This design was run with a modified .lib file in place of the original IHP SG13G2 PDK's. Gate delays, capacitances and power were changed (see the excerpt below), so these are not the results of the original IHP SG13G2. The PDK's .lef, .gds and wire RC files are unchanged.

===== src/rtl/fir_seq_pkg.sv =====
// Shared state encoding and modulo-TAPS pointer helpers for the FIR MAC sequencer.
// Pointer math wraps at TAPS (not 2**AW) so non-power-of-two tap counts stay in range.
package fir_seq_pkg;

  localparam logic [2:0] ST_CLEAR = 3'd0;
  localparam logic [2:0] ST_IDLE  = 3'd1;
  localparam logic [2:0] ST_MAC   = 3'd2;
  localparam logic [2:0] ST_DRAIN = 3'd3;
  localparam logic [2:0] ST_HOLD  = 3'd4;

  // Accumulator control word carried through the latency-matching delay: {acc_clr, acc_en}
  localparam int CTL_W = 2;

  function automatic int mod_inc(input int a, input int n);
    return (a + 1 >= n) ? 0 : a + 1;
  endfunction

  function automatic int mod_sub(input int a, input int b, input int n);
    return (a >= b) ? a - b : a + n - b;
  endfunction

endpackage


===== src/rtl/fir_ctl_delay.sv =====
// Fixed-latency shift register that aligns accumulator strobes with the MAC datapath.
// Synchronous clear drops any strobes still in flight.
module fir_ctl_delay
  import fir_seq_pkg::*;
#(
  parameter int LAT = 2
) (
  input  logic             CLK,
  input  logic             rst,
  input  logic [CTL_W-1:0] i_dat,
  output logic [CTL_W-1:0] o_dat
);

  logic [CTL_W-1:0] r_stage [LAT];

  always_ff @(posedge CLK) begin
    if (rst) begin
      for (int i = 0; i < LAT; i++) begin
        r_stage[i] <= '0;
      end
    end else begin
      r_stage[0] <= i_dat;
      for (int i = 1; i < LAT; i++) begin
        r_stage[i] <= r_stage[i-1];
      end
    end
  end

  assign o_dat = r_stage[LAT-1];

endmodule


===== src/rtl/fir_mac_sequencer.sv =====
// Address/control sequencer for a time-multiplexed FIR: one sample write, TAPS tap reads,
// latency-matched accumulator strobes, then a held result under valid/ready.
module fir_mac_sequencer
  import fir_seq_pkg::*;
#(
  parameter int TAPS    = 8,
  parameter int AW      = 3,
  parameter int MAC_LAT = 2
) (
  input  logic          CLK,
  input  logic          rst,
  input  logic          in_valid,
  output logic          in_ready,
  output logic          out_valid,
  input  logic          out_ready,
  output logic          smp_we,
  output logic          smp_zero,
  output logic [AW-1:0] smp_waddr,
  output logic [AW-1:0] smp_raddr,
  output logic [AW-1:0] coef_addr,
  output logic          acc_clr,
  output logic          acc_en,
  output logic          busy
);

  logic [2:0]       r_state;
  logic [AW-1:0]    r_wptr;
  logic [AW-1:0]    r_newest;
  logic [AW-1:0]    r_k;
  logic [2:0]       r_drain;
  logic [AW-1:0]    r_raddr;
  logic [AW-1:0]    r_coef;

  logic             w_in_clear;
  logic             w_in_idle;
  logic             w_in_mac;
  logic             w_in_hold;
  logic             w_last_tap;
  logic             w_drain_done;
  logic [AW-1:0]    w_k_inc;
  logic [AW-1:0]    w_wptr_inc;
  logic [AW-1:0]    w_raddr_next;
  logic [CTL_W-1:0] w_issue;
  logic [CTL_W-1:0] w_ctl_q;

  assign w_in_clear   = (r_state == ST_CLEAR);
  assign w_in_idle    = (r_state == ST_IDLE);
  assign w_in_mac     = (r_state == ST_MAC);
  assign w_in_hold    = (r_state == ST_HOLD);
  assign w_last_tap   = (r_k == AW'(TAPS - 1));
  assign w_drain_done = (r_drain == 3'(MAC_LAT - 1));
  assign w_k_inc      = r_k + 1'b1;
  assign w_wptr_inc   = AW'(mod_inc(32'(r_wptr), TAPS));
  // Tap k reads the sample written k inputs ago: newest - k, wrapped at TAPS
  assign w_raddr_next = AW'(mod_sub(32'(r_newest), 32'(w_k_inc), TAPS));

  always_ff @(posedge CLK) begin
    if (rst) begin
      r_state  <= ST_CLEAR;
      r_wptr   <= '0;
      r_newest <= '0;
      r_k      <= '0;
      r_drain  <= '0;
      r_raddr  <= '0;
      r_coef   <= '0;
    end else begin
      case (r_state)
        ST_CLEAR: begin
          if (w_last_tap) begin
            r_state <= ST_IDLE;
            r_k     <= '0;
            r_wptr  <= '0;
          end else begin
            r_k <= w_k_inc;
          end
        end
        ST_IDLE: begin
          if (in_valid) begin
            r_state  <= ST_MAC;
            r_newest <= r_wptr;
            r_wptr   <= w_wptr_inc;
            r_k      <= '0;
            r_coef   <= '0;
            r_raddr  <= r_wptr;
          end
        end
        ST_MAC: begin
          if (w_last_tap) begin
            r_state <= ST_DRAIN;
            r_k     <= '0;
            r_drain <= '0;
          end else begin
            r_k     <= w_k_inc;
            r_coef  <= w_k_inc;
            r_raddr <= w_raddr_next;
          end
        end
        ST_DRAIN: begin
          if (w_drain_done) begin
            r_state <= ST_HOLD;
          end else begin
            r_drain <= r_drain + 1'b1;
          end
        end
        ST_HOLD: begin
          if (out_ready) begin
            r_state <= ST_IDLE;
          end
        end
        default: begin
          r_state <= ST_CLEAR;
          r_k     <= '0;
        end
      endcase
    end
  end

  assign w_issue = {w_in_mac & (r_k == '0), w_in_mac};

  fir_ctl_delay #(
    .LAT (MAC_LAT)
  ) u_ctl_delay (
    .CLK   (CLK),
    .rst   (rst),
    .i_dat (w_issue),
    .o_dat (w_ctl_q)
  );

  // Strobes are masked while rst is high so nothing leaks out during the reset cycle itself
  assign in_ready  = w_in_idle & ~rst;
  assign out_valid = w_in_hold & ~rst;
  assign smp_we    = ~rst & (w_in_clear | (w_in_idle & in_valid));
  assign smp_zero  = w_in_clear;
  assign smp_waddr = w_in_clear ? r_k : r_wptr;
  assign smp_raddr = r_raddr;
  assign coef_addr = r_coef;
  assign acc_en    = w_ctl_q[0] & ~rst;
  assign acc_clr   = w_ctl_q[1] & ~rst;
  assign busy      = ~w_in_idle;

  a_hold_stable: assert property (@(posedge CLK) disable iff (rst)
    (out_valid && !out_ready) |=> out_valid);
  a_clr_with_en: assert property (@(posedge CLK) disable iff (rst)
    acc_clr |-> acc_en);

endmodule


===== config.mk =====
export PLATFORM = ihp-sg13g2
export DESIGN_NAME = fir_mac_sequencer
export DESIGN_NICKNAME = d
export VERILOG_FILES = /design/src/rtl/fir_seq_pkg.sv /design/src/rtl/fir_ctl_delay.sv /design/src/rtl/fir_mac_sequencer.sv
export SDC_FILE = /design/constraint.sdc
export NUM_CORES = 1
export LEC_CHECK = 0
export BUFFER_PORTS_ARGS = -buffer_cell sg13g2_buf_2
export CORE_ASPECT_RATIO = 1.25
export CORE_MARGIN = 17
export CORE_UTILIZATION = 45
export CTS_BUF_LIST = sg13g2_buf_8
export CTS_CLUSTER_SIZE = 4
export DETAILED_ROUTE_END_ITERATION = 10
export HOLD_SLACK_MARGIN = 0.12
export LIB_FILES = /design/modified/sg13g2_stdcell_typ_1p20V_25C.lib
export PLACE_DENSITY = 0.75
export SETUP_SLACK_MARGIN = 0.02
export SYNTH_ARGS = -nofsm -noshare
export SYNTH_HDL_FRONTEND = slang
export SYNTH_SLANG_ARGS = --single-unit

===== constraint.sdc =====
create_clock -name CLK -period 1.05 [get_ports CLK]
set_input_delay 0.21 -clock CLK [delete_from_list [all_inputs] [get_ports CLK]]
set_output_delay 0.21 -clock CLK [all_outputs]
set_load 0.05 [all_outputs]

===== ihp-sg13g2_excerpts/config.mk =====
# Some lines of ihp-sg13g2/config.mk
# A value set with ?= is a default, which the design's own settings replace.
export DONT_USE_CELLS += \
sg13g2_lgcp_1 \
sg13g2_sighold \
sg13g2_slgcp_1 \
sg13g2_dfrbp_2
export MIN_ROUTING_LAYER    ?= Metal2
export MAX_ROUTING_LAYER    ?= Metal5

===== ihp-sg13g2_excerpts/tech.lef =====
# Some lines of ihp-sg13g2/lef/sg13g2_tech.lef
LAYER Metal2
  TYPE ROUTING ;
  DIRECTION VERTICAL ;
  PITCH 0.48 ;
  WIDTH 0.20 ;
END Metal2
LAYER Metal3
  TYPE ROUTING ;
  DIRECTION HORIZONTAL ;
  PITCH 0.42 ;
  WIDTH 0.20 ;
END Metal3
LAYER Metal4
  TYPE ROUTING ;
  DIRECTION VERTICAL ;
  PITCH 0.48 ;
  WIDTH 0.20 ;
END Metal4
LAYER Metal5
  TYPE ROUTING ;
  DIRECTION HORIZONTAL ;
  PITCH 0.42 ;
  WIDTH 0.20 ;
END Metal5
# Some lines of ihp-sg13g2/lef/sg13g2_stdcell.lef
SITE CoreSite
  CLASS CORE ;
  SIZE 0.48 BY 3.78 ;
END CoreSite

===== ihp-sg13g2_excerpts/setRC.tcl =====
# Some lines of ihp-sg13g2/setRC.tcl
# Resistance in kohm and capacitance in pF, per um of wire. Final timing uses extracted values instead.
set_layer_rc -layer Metal2 -resistance 2.53519E-03 -capacitance 1.69121E-04
set_layer_rc -layer Metal3 -resistance 1.54329E-03 -capacitance 1.82832E-04
set_layer_rc -layer Metal4 -resistance 6.31424E-04 -capacitance 1.66454E-04
set_layer_rc -layer Metal5 -resistance 6.84051E-04 -capacitance 8.57431E-05
set_wire_rc -signal -resistance 2.07259E-03 -capacitance 1.73072E-04
set_wire_rc -clock -resistance 2.48603E-03 -capacitance 1.44812E-04

===== ihp-sg13g2_excerpts/modified/cells.lib =====
/* modified .lib (not the original values) */
/* An excerpt, not the whole library; the values are the modified ones that the flow read. Cells:
   for some kinds of gate, the type with the most total area after synthesis of run 1. It also
   covers part of the worst setup path after layout of run 1. Some of that path's arcs have their
   delay table, with only the index points near the path's slews and loads. Further tables are
   examples, with their first few index points only. Other cells, attributes and tables are omitted.
   */
/* /design/modified/sg13g2_stdcell_typ_1p20V_25C.lib (modified) */
library (sg13g2_stdcell_typ_1p20V_25C) {
  delay_model : table_lookup;
  capacitive_load_unit (1,pf);
  leakage_power_unit : "1pW";
  time_unit : "1ns";
  voltage_unit : "1V";
  input_threshold_pct_fall : 50;
  input_threshold_pct_rise : 50;
  nom_voltage : 1.2;
  output_threshold_pct_fall : 50;
  output_threshold_pct_rise : 50;
  slew_lower_threshold_pct_fall : 20;
  slew_lower_threshold_pct_rise : 20;
  slew_upper_threshold_pct_fall : 80;
  slew_upper_threshold_pct_rise : 80;
  power_lut_template (POWER_7x7ds1) {
    variable_1 : input_transition_time;
    variable_2 : total_output_net_capacitance;
  }
  lu_table_template (TIMING_DELAY_7x7ds1) {
    variable_1 : input_net_transition;
    variable_2 : total_output_net_capacitance;
  }
  power_lut_template (passive_POWER_7x1ds1) {
    variable_1 : input_transition_time;
  }
  cell (sg13g2_a21oi_1) {
    area : 9.072;
    cell_leakage_power : 69.831;
    pin (Y) {
      direction : "output";
      function : "!((A1*A2)+B1)";
      max_capacitance : 0.3;
      timing () {
        related_pin : "A1";
        timing_sense : negative_unate;
        timing_type : combinational;
        cell_rise (TIMING_DELAY_7x7ds1) {
          index_1 ("0.0186, 0.0966");
          index_2 ("0.001, 0.0234, 0.039");
          values ( \
            "0.0436265, 0.166194, 0.249924", \
            "0.0675625, 0.196381, 0.280506" \
          );
        }
      }
    }
    pin (A1) {
      direction : "input";
      capacitance : 0.00283308;
    }
    pin (A2) {
      direction : "input";
      capacitance : 0.00286652;
    }
    pin (B1) {
      direction : "input";
      capacitance : 0.00270559;
    }
  }
  cell (sg13g2_and2_1) {
    area : 9.072;
    cell_leakage_power : 115.592;
    pin (X) {
      direction : "output";
      function : "(A*B)";
      max_capacitance : 0.3;
      timing () {
        related_pin : "A";
        timing_sense : positive_unate;
        timing_type : combinational;
        cell_rise (TIMING_DELAY_7x7ds1) {
          index_1 ("0.0186, 0.0966");
          index_2 ("0.001, 0.0234, 0.039");
          values ( \
            "0.0503861, 0.102662, 0.135877", \
            "0.0748503, 0.127866, 0.161023" \
          );
        }
      }
    }
    pin (A) {
      direction : "input";
      capacitance : 0.00264426;
    }
    pin (B) {
      direction : "input";
      capacitance : 0.00263756;
    }
  }
  cell (sg13g2_buf_2) {
    area : 9.072;
    pin (X) {
      direction : "output";
      function : "A";
      max_capacitance : 0.6;
      timing () {
        related_pin : "A";
        timing_sense : positive_unate;
        timing_type : combinational;
        cell_rise (TIMING_DELAY_7x7ds1) {
          index_1 ("0.0186, 0.0966, 0.174");
          index_2 ("0.001, 0.0468");
          values ( \
            "0.0807384, 0.181731", \
            "0.134652, 0.237201", \
            "0.169536, 0.274218" \
          );
        }
      }
    }
    pin (A) {
      direction : "input";
      capacitance : 0.00240972;
    }
  }
  cell (sg13g2_buf_8) {
    area : 23.5872;
    cell_leakage_power : 374.053;
    pin (X) {
      direction : "output";
      function : "A";
      max_capacitance : 2.4;
      timing () {
        related_pin : "A";
        timing_sense : positive_unate;
        timing_type : combinational;
        cell_rise (TIMING_DELAY_7x7ds1) {
          index_1 ("0.0186, 0.0966, 0.174");
          index_2 ("0.001, 0.1872");
          values ( \
            "0.0804534, 0.185344", \
            "0.134897, 0.241481", \
            "0.170317, 0.279729" \
          );
        }
      }
    }
    pin (A) {
      direction : "input";
      capacitance : 0.00788052;
    }
  }
  cell (sg13g2_dfrbpq_1) {
    area : 48.9888;
    cell_leakage_power : 484.99;
    pin (Q) {
      direction : "output";
      function : "IQ";
      max_capacitance : 0.3;
    }
    pin (CLK) {
      direction : "input";
      capacitance : 0.00329592;
      internal_power () {
        rise_power (passive_POWER_7x1ds1) {
          index_1 ("0.0186, 0.0966");
          values ( \
            "0.012041, 0.0116199" \
          );
        }
      }
    }
    pin (D) {
      direction : "input";
      capacitance : 0.00168935;
    }
    pin (RESET_B) {
      direction : "input";
      capacitance : 0.00605313;
    }
    ff (IQ,IQN) {
      clear : "RESET_B'";
      clocked_on : "CLK";
      next_state : "D";
    }
  }
  cell (sg13g2_dfrbpq_2) {
    area : 50.8032;
    pin (Q) {
      direction : "output";
      function : "IQ";
      max_capacitance : 0.6;
      timing () {
        related_pin : "CLK";
        timing_sense : non_unate;
        timing_type : rising_edge;
        cell_rise (TIMING_DELAY_7x7ds1) {
          index_1 ("0.0186, 0.0966");
          index_2 ("0.001, 0.0468, 0.078");
          values ( \
            "0.135658, 0.193788, 0.229071", \
            "0.166073, 0.224196, 0.259452" \
          );
        }
      }
    }
    pin (CLK) {
      direction : "input";
      capacitance : 0.00330708;
    }
    pin (D) {
      direction : "input";
      capacitance : 0.0016937;
    }
    pin (RESET_B) {
      direction : "input";
      capacitance : 0.00610556;
    }
    ff (IQ,IQN) {
      clear : "RESET_B'";
      clocked_on : "CLK";
      next_state : "D";
    }
  }
  cell (sg13g2_inv_1) {
    area : 5.4432;
    cell_leakage_power : 59.223;
    pin (Y) {
      direction : "output";
      function : "!(A)";
      max_capacitance : 0.3;
      timing () {
        related_pin : "A";
        timing_sense : negative_unate;
        timing_type : combinational;
        cell_rise (TIMING_DELAY_7x7ds1) {
          index_1 ("0.0186, 0.0966");
          index_2 ("0.001, 0.0234, 0.039");
          values ( \
            "0.0185082, 0.0764072, 0.115323", \
            "0.0358501, 0.114641, 0.155108" \
          );
        }
      }
    }
    pin (A) {
      direction : "input";
      capacitance : 0.00312552;
    }
  }
  cell (sg13g2_mux2_1) {
    area : 18.144;
    cell_leakage_power : 179.827;
    pin (X) {
      direction : "output";
      function : "(!S*A0)+(S*A1)";
      max_capacitance : 0.3;
      timing () {
        related_pin : "A0";
        timing_sense : positive_unate;
        timing_type : combinational;
        cell_rise (TIMING_DELAY_7x7ds1) {
          index_1 ("0.0186, 0.0966, 0.174");
          index_2 ("0.001, 0.0234");
          values ( \
            "0.099536, 0.188509", \
            "0.144279, 0.233672", \
            "0.174726, 0.265244" \
          );
        }
      }
    }
    pin (A0) {
      direction : "input";
      capacitance : 0.00325324;
    }
    pin (A1) {
      direction : "input";
      capacitance : 0.00337499;
    }
    pin (S) {
      direction : "input";
      capacitance : 0.00590886;
    }
  }
  cell (sg13g2_nand2_1) {
    area : 7.2576;
    cell_leakage_power : 59.3093;
    pin (Y) {
      direction : "output";
      function : "!(A*B)";
      max_capacitance : 0.3;
    }
    pin (A) {
      direction : "input";
      capacitance : 0.00277049;
    }
    pin (B) {
      direction : "input";
      capacitance : 0.002859;
    }
  }
  cell (sg13g2_nand2_2) {
    area : 10.8864;
    pin (Y) {
      direction : "output";
      function : "!(A*B)";
      max_capacitance : 0.6;
      timing () {
        related_pin : "B";
        timing_sense : negative_unate;
        timing_type : combinational;
        cell_fall (TIMING_DELAY_7x7ds1) {
          index_1 ("0.0186, 0.0966, 0.174");
          index_2 ("0.001, 0.0468, 0.078");
          values ( \
            "0.0285088, 0.113207, 0.169725", \
            "0.0487522, 0.14463, 0.201757", \
            "0.0601174, 0.171448, 0.231163" \
          );
        }
      }
    }
    pin (A) {
      direction : "input";
      capacitance : 0.00536796;
    }
    pin (B) {
      direction : "input";
      capacitance : 0.0054846;
    }
  }
  cell (sg13g2_nor2_1) {
    area : 7.2576;
    cell_leakage_power : 50.5833;
    pin (Y) {
      direction : "output";
      function : "!(A+B)";
      max_capacitance : 0.3;
      internal_power () {
        related_pin : "B";
        rise_power (POWER_7x7ds1) {
          index_1 ("0.0186, 0.0966, 0.174");
          index_2 ("0.001, 0.0234");
          values ( \
            "0.00223291, 0.00265055", \
            "0.00214952, 0.00239736", \
            "0.00230356, 0.00237525" \
          );
        }
      }
    }
    pin (A) {
      direction : "input";
      capacitance : 0.00380085;
    }
    pin (B) {
      direction : "input";
      capacitance : 0.00364882;
    }
  }
  cell (sg13g2_nor2_2) {
    area : 10.8864;
    pin (Y) {
      direction : "output";
      function : "!(A+B)";
      max_capacitance : 0.3;
      timing () {
        related_pin : "B";
        timing_sense : negative_unate;
        timing_type : combinational;
        cell_rise (TIMING_DELAY_7x7ds1) {
          index_1 ("0.0186, 0.0966");
          index_2 ("0.001, 0.0234, 0.039");
          values ( \
            "0.0350988, 0.112228, 0.163822", \
            "0.0582909, 0.150563, 0.203315" \
          );
        }
      }
    }
    pin (A) {
      direction : "input";
      capacitance : 0.00725415;
    }
    pin (B) {
      direction : "input";
      capacitance : 0.0070054;
    }
  }
  cell (sg13g2_nor2b_2) {
    area : 12.7008;
    pin (Y) {
      direction : "output";
      function : "!(A+!B_N)";
      max_capacitance : 0.6;
      timing () {
        related_pin : "B_N";
        timing_sense : positive_unate;
        timing_type : combinational;
        cell_rise (TIMING_DELAY_7x7ds1) {
          index_1 ("0.0186, 0.0966");
          index_2 ("0.001, 0.0468");
          values ( \
            "0.0887697, 0.2418", \
            "0.13174, 0.284904" \
          );
        }
      }
    }
    pin (A) {
      direction : "input";
      capacitance : 0.00708956;
    }
    pin (B_N) {
      direction : "input";
      capacitance : 0.00335059;
    }
  }
  cell (sg13g2_o21ai_1) {
    area : 9.072;
    cell_leakage_power : 64.5864;
    pin (Y) {
      direction : "output";
      function : "!((A1+A2)*B1)";
      max_capacitance : 0.3;
      timing () {
        related_pin : "A1";
        timing_sense : negative_unate;
        timing_type : combinational;
        cell_rise (TIMING_DELAY_7x7ds1) {
          index_1 ("0.0186, 0.0966, 0.174");
          index_2 ("0.001, 0.0234, 0.039");
          values ( \
            "0.0494627, 0.165484, 0.244928", \
            "0.0705577, 0.189464, 0.269117", \
            "0.0842742, 0.209986, 0.289931" \
          );
        }
      }
      internal_power () {
        related_pin : "B1";
        rise_power (POWER_7x7ds1) {
          index_1 ("0.0186, 0.0966, 0.174");
          index_2 ("0.001, 0.0234, 0.039");
          values ( \
            "0.00234755, 0.00305944, 0.00304888", \
            "0.00213496, 0.00273227, 0.00278629", \
            "0.00234049, 0.00253175, 0.00272076" \
          );
        }
      }
    }
    pin (A1) {
      direction : "input";
      capacitance : 0.00333783;
    }
    pin (A2) {
      direction : "input";
      capacitance : 0.00330719;
    }
    pin (B1) {
      direction : "input";
      capacitance : 0.00317753;
    }
  }
  cell (sg13g2_or4_1) {
    area : 14.5152;
    cell_leakage_power : 86.8763;
    pin (X) {
      direction : "output";
      function : "(A+B+C+D)";
      max_capacitance : 0.3;
      timing () {
        related_pin : "A";
        timing_sense : positive_unate;
        timing_type : combinational;
        cell_rise (TIMING_DELAY_7x7ds1) {
          index_1 ("0.0186, 0.0966, 0.174");
          index_2 ("0.001, 0.0234");
          values ( \
            "0.0803845, 0.163257", \
            "0.13165, 0.21434", \
            "0.167075, 0.251235" \
          );
        }
      }
    }
    pin (A) {
      direction : "input";
      capacitance : 0.00310542;
    }
    pin (B) {
      direction : "input";
      capacitance : 0.00299658;
    }
    pin (C) {
      direction : "input";
      capacitance : 0.00295727;
    }
    pin (D) {
      direction : "input";
      capacitance : 0.00285875;
    }
  }
  cell (sg13g2_tiehi) {
    area : 7.2576;
    cell_leakage_power : 33.6783;
    pin (L_HI) {
      direction : "output";
      function : "1";
    }
  }
  cell (sg13g2_xnor2_1) {
    area : 14.5152;
    cell_leakage_power : 89.5928;
    pin (Y) {
      direction : "output";
      function : "!(A^B)";
      max_capacitance : 0.3;
      timing () {
        related_pin : "A";
        timing_sense : non_unate;
        timing_type : combinational;
        cell_rise (TIMING_DELAY_7x7ds1) {
          index_1 ("0.0186, 0.0966");
          index_2 ("0.001, 0.0234, 0.039");
          values ( \
            "0.041341, 0.141675, 0.210024", \
            "0.0622727, 0.166123, 0.234748" \
          );
        }
      }
    }
    pin (A) {
      direction : "input";
      capacitance : 0.0069148;
    }
    pin (B) {
      direction : "input";
      capacitance : 0.00625862;
    }
  }
}

(results with the modified .lib)
; The excerpt's cells in the synthesized netlist of run 1
[synth_cells_by_type]
columns = cell, n, area_um2
row1 = dfrbpq_1, 25, 1224.7
row2 = nor2_1, 20, 145.2
row3 = o21ai_1, 16, 145.2
row4 = nand2_1, 19, 137.9
row5 = a21oi_1, 14, 127.0
row6 = mux2_1, 4, 72.6
row7 = xnor2_1, 4, 58.1
row8 = inv_1, 9, 49.0
row9 = buf_8, 2, 47.2
row10 = and2_1, 4, 36.3
row11 = buf_2, 2, 18.1
row12 = or4_1, 1, 14.5
row13 = nor2_2, 1, 10.9
row14 = tiehi, 1, 7.3
row15 = other types (16), 48, 520.5
row16 = all cells, 170, 2614.3

; Slew, load and delay along the final worst setup path of run 1
; Loads are pin plus wire capacitance. Wire resistance can move a delay away from a plain table lookup.
[layout_path_start]
path_type = register -> output
launch_clk_at_ns = 0.2170
[layout_arcs]
columns = cell, arc, edges, input_wire_delay_ns, input_slew_ns, load_pF, cell_delay_ns
row1 = dfrbpq_2, CLK->Q, rise->rise, 0.0000, 0.0486, 0.0204, 0.1719
row2 = buf_2, A->X, rise->rise, 0.0001, 0.0435, 0.0188, 0.1373
row3 = buf_8, A->X, rise->rise, 0.0002, 0.0704, 0.0202, 0.1275
row4 = nor2b_2, B_N->Y, rise->rise, 0.0000, 0.0368, 0.0091, 0.1259
row5 = nand2_2, B->Y, rise->fall, 0.0000, 0.0690, 0.0114, 0.0623
row6 = nor2_2, B->Y, fall->rise, 0.0001, 0.0412, 0.0085, 0.0691
row7 = buf_8, A->X, rise->rise, 0.0000, 0.0630, 0.0519, 0.1402
[layout_path_end]
arrival_time_ns = 1.0522
required_time_ns = 0.8400
path_slack_ns = -0.2122

(results with the modified .lib)
==> run metrics, run 1 <==
most common cell after layout, fill and taps aside tiehi; initial antenna violation count 0; crit-path cells buf_2, buf_8, nor2b_2, nand2_2, nor2_2, buf_8; Bufs and invs on worst path 3; Post-Syn Instances between 150 and 200; critical path endpoint category output pin; post-route setup TNS -1.25 ns; chip width just over 100 um; switching power total ~350 uW; R2R setup slack -0.07 ns; synthesized cell area between 2000 and 3000 um^2; final non-filler cell area approximately 3500 um^2; Boundary Pins 20; GP Congestion 0.486; Max Cap Viol 0; Root Driver buf_8; # rows 22; clock share of power 32.0%; Post-DP HPWL ~3600 um; drt drc 0; Worst Setup SP r_state[2]; reg2reg end smp_raddr[0]; failing checks setup timing; Slew headroom 91.3%; port bufs 19; Crit Path Max Fanout 4; cell family with most CP delay buffers and inverters; Routed WL per cell slightly below 20 um; Synth-to-Final Area Change 35.0%; most frequent cells in the layout tiehi, dfrbpq_1, buf_2, buf_1, buf_8; Starting Density 46.5%; DP Area roughly 3100 um^2; number of distinct library cells after synthesis 30; Comb power frac 7.1%; crit path time final 1.26 ns; vias in the first global route about 1.2k; fin crit share 120%; # diodes 0; ys flop type dfrbpq_1; Final Hold Fails 0; CTS tree built; H-tree levels 2; Cell Int Power slightly below 2 mW; Slowest-stage cell, CP dfrbpq_2; RSZ-0062 raised after global routing yes; startpoint types register; Slew Limit Fails 0; total track usage around 5.7%; first-pass GRT wire length around 7400 um; Final WS setup -0.212 ns; YS warnings 1; Pre-antenna DRT Iters 4; Setup Viol. Count Final 10; Routed Antenna Nets 0; worst path required time 0.84 ns; Crit path top cell by count buf_8; clock latency on the worst-skew pair about 0.22 ns; register area share after synthesis ~47%; actual slew at the worst max-slew pin roughly 0.22 ns; final wirelength 4870 um; outcome finished, violations left; CP endpoint out_valid; reg2reg start r_state[2]; Vert. Die Dim 119 um; HP Class register to register; power per cell area 662 nW/um^2; peak supply drop 5730 uV; fin nets 250; CP arrival 1.05 ns; cell leakage power slightly above 90 nW; DR iter-0 viols 78; clk slew on worst S/H paths about 0.050 ns; GRT overflow 0; DIE AREA 12,200 um^2; critical path class register to output pin; layout cell share with drive strength beyond 1 27.9%; max-fanout violation count 0; syn_area_per_cell around 15 um^2; Fillers ~300; largest net degree at the start of global routing 9; Clock Path Buffers 2; CTS Buf Count 5; Hold-fix buffers, CTS 0; flops & latches, synth 25; Crit. path cell count 6; Peak Freq just under 0.8 GHz; sequential cell fraction of total power 60.9%; cells on worst reg2reg path 7; clock skew around 0.0054 ns; switch share between 10% and 20%; number of vias per cell 5.21; routed vias about 1.3k; Slowest Stage Delay on Critical Path about 0.17 ns; core area approximately 5600 um^2; pre-CTS setup slack -0.0377 ns; Well Taps 0; CTS sink cnt 25
-- worst min-delay path by stage --
stage | cells past startpoint | end | start | slack [ns]
2_1_floorplan | 1 | u_ctl_delay.r_stage[0][2] | u_ctl_delay.r_stage[0][0] | 0.22
3_3_place_gp | 1 | u_ctl_delay.r_stage[0][2] | u_ctl_delay.r_stage[0][0] | 0.22
3_5_place_dp | 1 | u_ctl_delay.r_stage[0][3] | u_ctl_delay.r_stage[0][1] | 0.22
4_1_cts | 1 | u_ctl_delay.r_stage[0][3] | u_ctl_delay.r_stage[0][1] | 0.23
5_1_grt | 2 | coef_addr[1] | rst | 0.23
6_report | 1 | u_ctl_delay.r_stage[0][3] | u_ctl_delay.r_stage[0][1] | 0.23
-- cell families (layout without fill, tap and decap cells) --
| kind of cell | Yosys count | count (layout) | share of synthesized area [%] |
|---|---|---|---|
| simple gates | 74 | 74 | 23.9 |
| mux | 4 | 4 | 2.78 |
| xor+xnor | 6 | 6 | 3.33 |
| other cells | 1 | 25 | 0.278 |
| buf+inv | 21 | 74 | 8.33 |
| compound gates | 39 | 39 | 14.5 |
| flops | 25 | 25 | 46.8 |
-- through the flow --
step,cells,power (mW),hold slack (ns),util [%]
after global placement,235,1.58,0.223,55.5
after floorplan,194,1.54,0.220,-
final,247,2.34,0.232,62.7
after CTS,243,2.34,0.234,59.9
after global routing,247,2.39,0.235,62.7
after detailed placement,235,1.58,0.224,55.5
-- state kept, by name (all words and copies together) (netlist names) --
register	count
u_ctl_delay.r_stage	4
coef_addr	3
r_drain	3
r_k	3
r_newest	3
r_state	3
r_wptr	3
smp_raddr	3
-- power groups by stage --
stage	registers [mW]	logic, mW	clock network [mW]
floorplan	1.44	0.100	0
global placement	1.44	0.136	0
detailed placement	1.44	0.138	0
CTS	1.42	0.162	0.756
global route	1.42	0.178	0.791
finish	1.42	0.167	0.747
-- cell usage after synthesis, drive strengths merged (3+ instances only) --
master	count	area (um^2)
nor2	21	156
and2	4	36.3
nor3	7	70.8
buf	12	169
nand2	19	138
mux2	4	72.6
nand3	3	27.2
nand2b	4	36.3
a21oi	15	142
inv	9	49.0
nor2b	10	90.7
xnor2	4	58.1
a22oi	6	65.1
o21ai	16	145
dfrbpq	25	1220
-- area by class of cell --
| cell class | count | area (um^2) | share of cell area, % |
|---|---|---|---|
| Tie cell | 25 | 181 | 5.14 |
| Inverter | 9 | 54.4 | 1.54 |
| Sequential cell | 25 | 1230 | 34.8 |
| Clock inverter | 3 | 16.3 | 0.462 |
| Timing Repair Buffer | 57 | 682 | 19.3 |
| Clock buffer | 5 | 118 | 3.34 |
| Multi-Input combinational cell | 123 | 1250 | 35.4 |
-- layer usage --
layer	track usage (%)	wire (um)	vias up
Metal1	-	-	716
Metal5	0	0	-
Metal3	7.41	1730	42
Metal4	0	193	0
Metal2	16.6	2940	530
-- repair_timing --
| action | CTS | global route |
|---|---|---|
| gates resized for setup | 20 | 22 |
| setup buffers | 1 | 4 |
| hold endpoints to repair | 0 | 0 |
| pin swaps | 3 | 8 |
| setup endpoints to repair | 21 | 25 |
No activity file was read; power rests on OpenSTA's default activity.
==> inputs of run 2 (changes only) <==
--- a/config.mk
+++ b/config.mk
@@ -5,16 +5,16 @@
 export SDC_FILE = /design/constraint.sdc
 export NUM_CORES = 1
 export LEC_CHECK = 0
-export BUFFER_PORTS_ARGS = -buffer_cell sg13g2_buf_2
+export ABC_AREA = 1
 export CORE_ASPECT_RATIO = 1.25
-export CORE_MARGIN = 17
 export CORE_UTILIZATION = 45
 export CTS_BUF_LIST = sg13g2_buf_8
 export CTS_CLUSTER_SIZE = 4
 export DETAILED_ROUTE_END_ITERATION = 10
+export DONT_BUFFER_PORTS = 1
 export HOLD_SLACK_MARGIN = 0.12
 export LIB_FILES = /design/modified/sg13g2_stdcell_typ_1p20V_25C.lib
-export PLACE_DENSITY = 0.75
+export PLACE_DENSITY = 0.71
 export SETUP_SLACK_MARGIN = 0.02
 export SYNTH_ARGS = -nofsm -noshare
 export SYNTH_HDL_FRONTEND = slang
(results with the modified .lib)
==> run metrics, run 2 <==
# diodes 0; final wirelength approximately 4700 um; Peak Freq 0.918 GHz; H-tree levels 2; Boundary Pins 20; Slowest Stage Delay on Critical Path between 0.15 and 0.2 ns; top cell type's share of synthesized area ~47%; Vert. Die Dim approximately 120 um; clock latency on the worst-skew pair ~0.22 ns; core area about 5600 um^2; first-pass GRT wire length about 7600 um; startpoint types register; power per cell area around 1200 nW/um^2; Clock Path Buffers 2; WL Metal3 2000 um; Routed WL per cell between 15 and 20 um; # rows 22; failing checks setup timing; CTS tree built; largest net degree at the start of global routing 11; Well Taps 0; clock skew between 0.003 and 0.004 ns; max-fanout violation count 0; Root Driver buf_8; vias in the first global route between 1k and 1.5k; actual slew at the worst max-slew pin 0.221 ns; YS warnings 1; DR iter-0 viols 70; Post-DP HPWL roughly 3400 um; Post-Syn Instances 196; crit-path cells nor2_2, nand2_2, o21ai_1, buf_8; Starting Density between 40% and 50%; cell taking the most area after synthesis dfrbpq_1; Final Hold Fails 0; Routed Antenna Nets 0; Setup Viol. Count Final 4; cell leakage power a little over 100 nW; placed cell count roughly 230; most frequent cells in the layout inv_1, nand2_1, tiehi; number of vias per cell roughly 5.4; ys flop type dfrbpq_1; WL Metal2 2460 um; worst path required time 0.84 ns; Most flops, register u_ctl_delay.r_stage; number of distinct library cells after synthesis 21; critical path endpoint category output pin; Post-synth top cells inv_1, nand2_1, dfrbpq_1; Crit Path Max Fanout 8; flops & latches, synth 25; GP Congestion around 0.47; outcome finished, violations left; cell family with most CP delay simple AND/OR/NAND/NOR gates; layout cell share with drive strength beyond 1 between 15 and 20%; total track usage under 10%; Bufs and invs on worst path 1; initial antenna violation count 0; Final WS setup -0.0395 ns; HP Class primary input to register; critical path class register to output pin; total power 3.90 mW; clk slew on worst S/H paths roughly 0.05 ns; CTS Buf Count 5; peak supply drop 11,300 uV; Fillers around 340; routed vias about 1.3k; DIE AREA about 12,000 um^2; drt drc 0; crit path time final 1.09 ns; Synth-to-Final Area Change 21.8%; non-filler cells, final 246; synthesized cell area between 2000 and 3000 um^2; CTS sink cnt 25; Slew Limit Fails 0; register area share after synthesis around 47%; Pre-antenna DRT Iters 4; Largest register FFs 4; post-route setup TNS -0.124 ns; fin crit share 104%; Max Cap Viol 0; Slowest-stage cell, CP dfrbpq_2; syn_area_per_cell roughly 13 um^2; chip width around 100 um; fin nets 249; RSZ-0062 raised after global routing yes; GRT overflow 0; Slew headroom 91.2%; synth top area cells dfrbpq_1, nand2_1, inv_1, o21ai_1, nand3_1; port bufs 0; WL Metal4 approximately 230 um; CP arrival around 0.9 ns
-- run 2: area by class of cell --
cell class	instances	area, um^2	area share [%]
clock inverter	3	16.3	0.516
timing repair buffer	21	261	8.25
multi-input combinational	119	1070	33.7
tie	25	181	5.73
sequential	25	1230	38.9
inverter	48	292	9.23
clock buffer	5	118	3.72
-- run 2: metal layers --
layer	global-route usage [%]	share of wire (%)	vias to the layer above
Metal1	-	-	702
Metal5	0	0	-
Metal2	15.3	52	587
Metal3	8.23	43	41
Metal4	0.203	4.8	0
-- run 2: logic make-up (layout without fill, tap and decap cells) --
kind of cell | count (synthesis) | count (layout) | synth area share, %
and+or+nand+nor | 77 | 77 | 24.6
AOI/OAI and AO/OA | 37 | 37 | 13.1
buffers and inverters | 51 | 77 | 12.1
DFF | 25 | 25 | 47.1
xor gates and xnor gates | 5 | 5 | 2.79
other | 1 | 25 | 0.279
-- run 2: final timing paths --
| path | from | endpoint | slack [ns] | depth (start not counted) |
|---|---|---|---|---|
| max | r_state[2] | smp_waddr[2] | -0.04 | 4 |
| min | rst | r_drain[0] | 0.13 | 2 |
| max reg2reg | r_state[2] | smp_raddr[2] | -0.02 | 10 |
| min reg2reg | u_ctl_delay.r_stage[0][1] | u_ctl_delay.r_stage[0][3] | 0.21 | 2 |
-- run 2: power by group --
group	internal (mW)	switching [mW]
clock network	0.492	0.253
registers	1.65	0.174
logic	0.567	0.761
total	2.71	1.19
-- run 2: stage by stage --
stage	instance area (um^2)	setup slack, ns	utilization (%)	hold slack, ns
6_report	3170	-0.0395	56.3	0.128
3_5_place_dp	2880	0.0748	51.2	0.202
2_1_floorplan	2790	-0.109	-	0.197
4_1_cts	3090	-0.0514	54.9	0.124
3_3_place_gp	2880	0.0922	51.2	0.203
5_1_grt	3170	-0.108	56.3	0.129
-- run 2: repair_timing --
item	CTS	global route
setup endpoints to repair	6	25
endpoints found under the hold margin	10	0
cloned	0	0
hold buffers	1	0
pin swaps	6	7
setup buffers	7	2
gates resized for setup	4	12
==> inputs of run 3 (changes only) <==
--- a/config.mk
+++ b/config.mk
@@ -15,6 +15,7 @@
 export HOLD_SLACK_MARGIN = 0.12
 export LIB_FILES = /design/modified/sg13g2_stdcell_typ_1p20V_25C.lib
 export PLACE_DENSITY = 0.71
+export RECOVER_POWER = 25
 export SETUP_SLACK_MARGIN = 0.02
 export SYNTH_ARGS = -nofsm -noshare
 export SYNTH_HDL_FRONTEND = slang
(results with the modified .lib)
==> run metrics, run 3 (synthesis gave the netlist of run 2 again) <==
GP Congestion 0.472; chip width ~100 um; worst path required time about 0.84 ns; Slew headroom approximately nine tenths; HP Class primary input to register; reg2reg start r_state[2]; Slew Limit Fails 0; crit path time final about 1.1 ns; clock latency on the worst-skew pair ~0.22 ns; Vert. Die Dim roughly 120 um; # rows 22; Synth-to-Final Area Change 21.7%; Post-DP HPWL between 3000 and 4000 um; peak supply drop ~11,000 uV; routed vias 1,330; outcome finished, violations left; layout cell share with drive strength beyond 1 14.6%; CTS tree built; Clock Path Buffers 2; failing checks setup timing; power per cell area 1230 nW/um^2; final non-filler cell area between 3000 and 4000 um^2; startpoint types register; total track usage 5.67%; # diodes 0; DIE AREA around 12,000 um^2; final wirelength 4690 um; Most flops, register u_ctl_delay.r_stage; Worst Setup SP r_state[2]; fin nets about 250; Largest register FFs 4; Max Cap Viol 0; GRT overflow 0; cell family with most CP delay simple AND/OR/NAND/NOR gates; H-tree levels 2; actual slew at the worst max-slew pin 0.221 ns; Pre-antenna DRT Iters 4; largest net degree at the start of global routing 11; critical path class register to output pin; most common cell after layout, fill and taps aside inv_1; RSZ-0062 raised after global routing yes; CTS sink cnt 25; initial antenna violation count 0; Routed Antenna Nets 0; CP arrival slightly below 0.9 ns; Routed WL per cell between 15 and 20 um; port bufs 0; Slowest Stage Delay on Critical Path about 0.17 ns; Well Taps 0; post-route setup TNS -0.124 ns; min-delay src out_ready; Slowest-stage cell, CP dfrbpq_2; Peak Freq about 0.92 GHz; vias in the first global route around 1.2k; cell leakage power just over 100 nW; DR iter-0 viols 69; Final Hold Fails 0; area occupied by multi-input gates about 1100 um^2; clk slew on worst S/H paths 0.05 ns; crit-path cells nor2_2, nand2_2, o21ai_1, buf_8; CTS Buf Count 5; first-pass GRT wire length around 7600 um; fin crit share 104%; Root Driver buf_8; core area about 5600 um^2; Starting Density ~46%; Bufs and invs on worst path 1; Crit Path Max Fanout 8; Boundary Pins 20; max-fanout violation count 0; drt drc 0; DP Area ~2900 um^2; number of vias per cell 5.41; most frequent cells in the layout inv_1, nand2_1, tiehi; critical path endpoint category output pin; Final WS setup -0.0395 ns; Fillers between 300 and 400; clock skew around 0.0038 ns; Seq. cell area between 1000 and 1500 um^2; Setup Viol. Count Final 4
## run 3: changes by cell type in the layout (fill, tap and decap cells not counted)
cell / before / now
inv_2: 5 / 4
inv_1: 42 / 43
## run 3: worst paths after layout
check                              end  slack (ns)  cells after the start
max reg2reg               smp_raddr[2]       -0.02                     10
min reg2reg  u_ctl_delay.r_stage[0][3]        0.21                      2
min                         r_state[2]        0.14                      2
max                       smp_waddr[2]       -0.04                      4
## run 3: stage by stage
stage               power (mW)  hold WS, ns  cells  setup WS, ns  utilization, %
floorplan                 2.74        0.197    220        -0.109               -
global placement          3.01        0.203    227        0.0922            51.2
detailed placement        3.02        0.202    227        0.0748            51.2
CTS                       3.84        0.124    243       -0.0514            54.9
global route              4.09        0.143    246        -0.108            56.2
finish                    3.90        0.141    246       -0.0395            56.2
## run 3: area by class of cell
| class | instances | share of cell area [%] |
|---|---|---|
| sequential | 25 | 38.9 |
| multi-input combinational | 119 | 33.7 |
| inverter | 48 | 9.17 |
| timing repair buffer | 21 | 8.26 |
| tie | 25 | 5.73 |
| clock buffer | 5 | 3.73 |
| clock inverter | 3 | 0.516 |
## run 3: per-layer routing
layer   share of wire [%]  routed length [um]  vias to the layer above  track usage, %
Metal5                  0                   0                        -               0
Metal4                4.8                 225                        0           0.203
Metal3                 43                2000                       41            8.23
Metal2                 52                2460                      587            15.3
Metal1                  -                   -                      702               -
## run 3: worst register-to-register path: stages, from the launching register on
cell and delay, ns:
dfrbpq_2 0.17, nor2_2 0.08, buf_1 0.20, nand2_2 0.07, inv_1 0.10, nand2_2 0.06, nand2_2 0.06, inv_4 0.04
a21oi_1 0.06, nand2_1 0.06, a21oi_2 0.05
## run 3: repair_timing
item / 4_1_cts / 5_1_grt
resized for setup: 4 / 12
hold buffers: 1 / 0
pin swaps: 6 / 7
endpoints found under the hold margin: 10 / 0
endpoints found under the setup margin: 6 / 25
setup buffers: 7 / 2
## run 3: where the power goes
group          internal, mW  switching, mW
clock network         0.492          0.253
registers              1.65          0.174
logic                 0.567          0.761
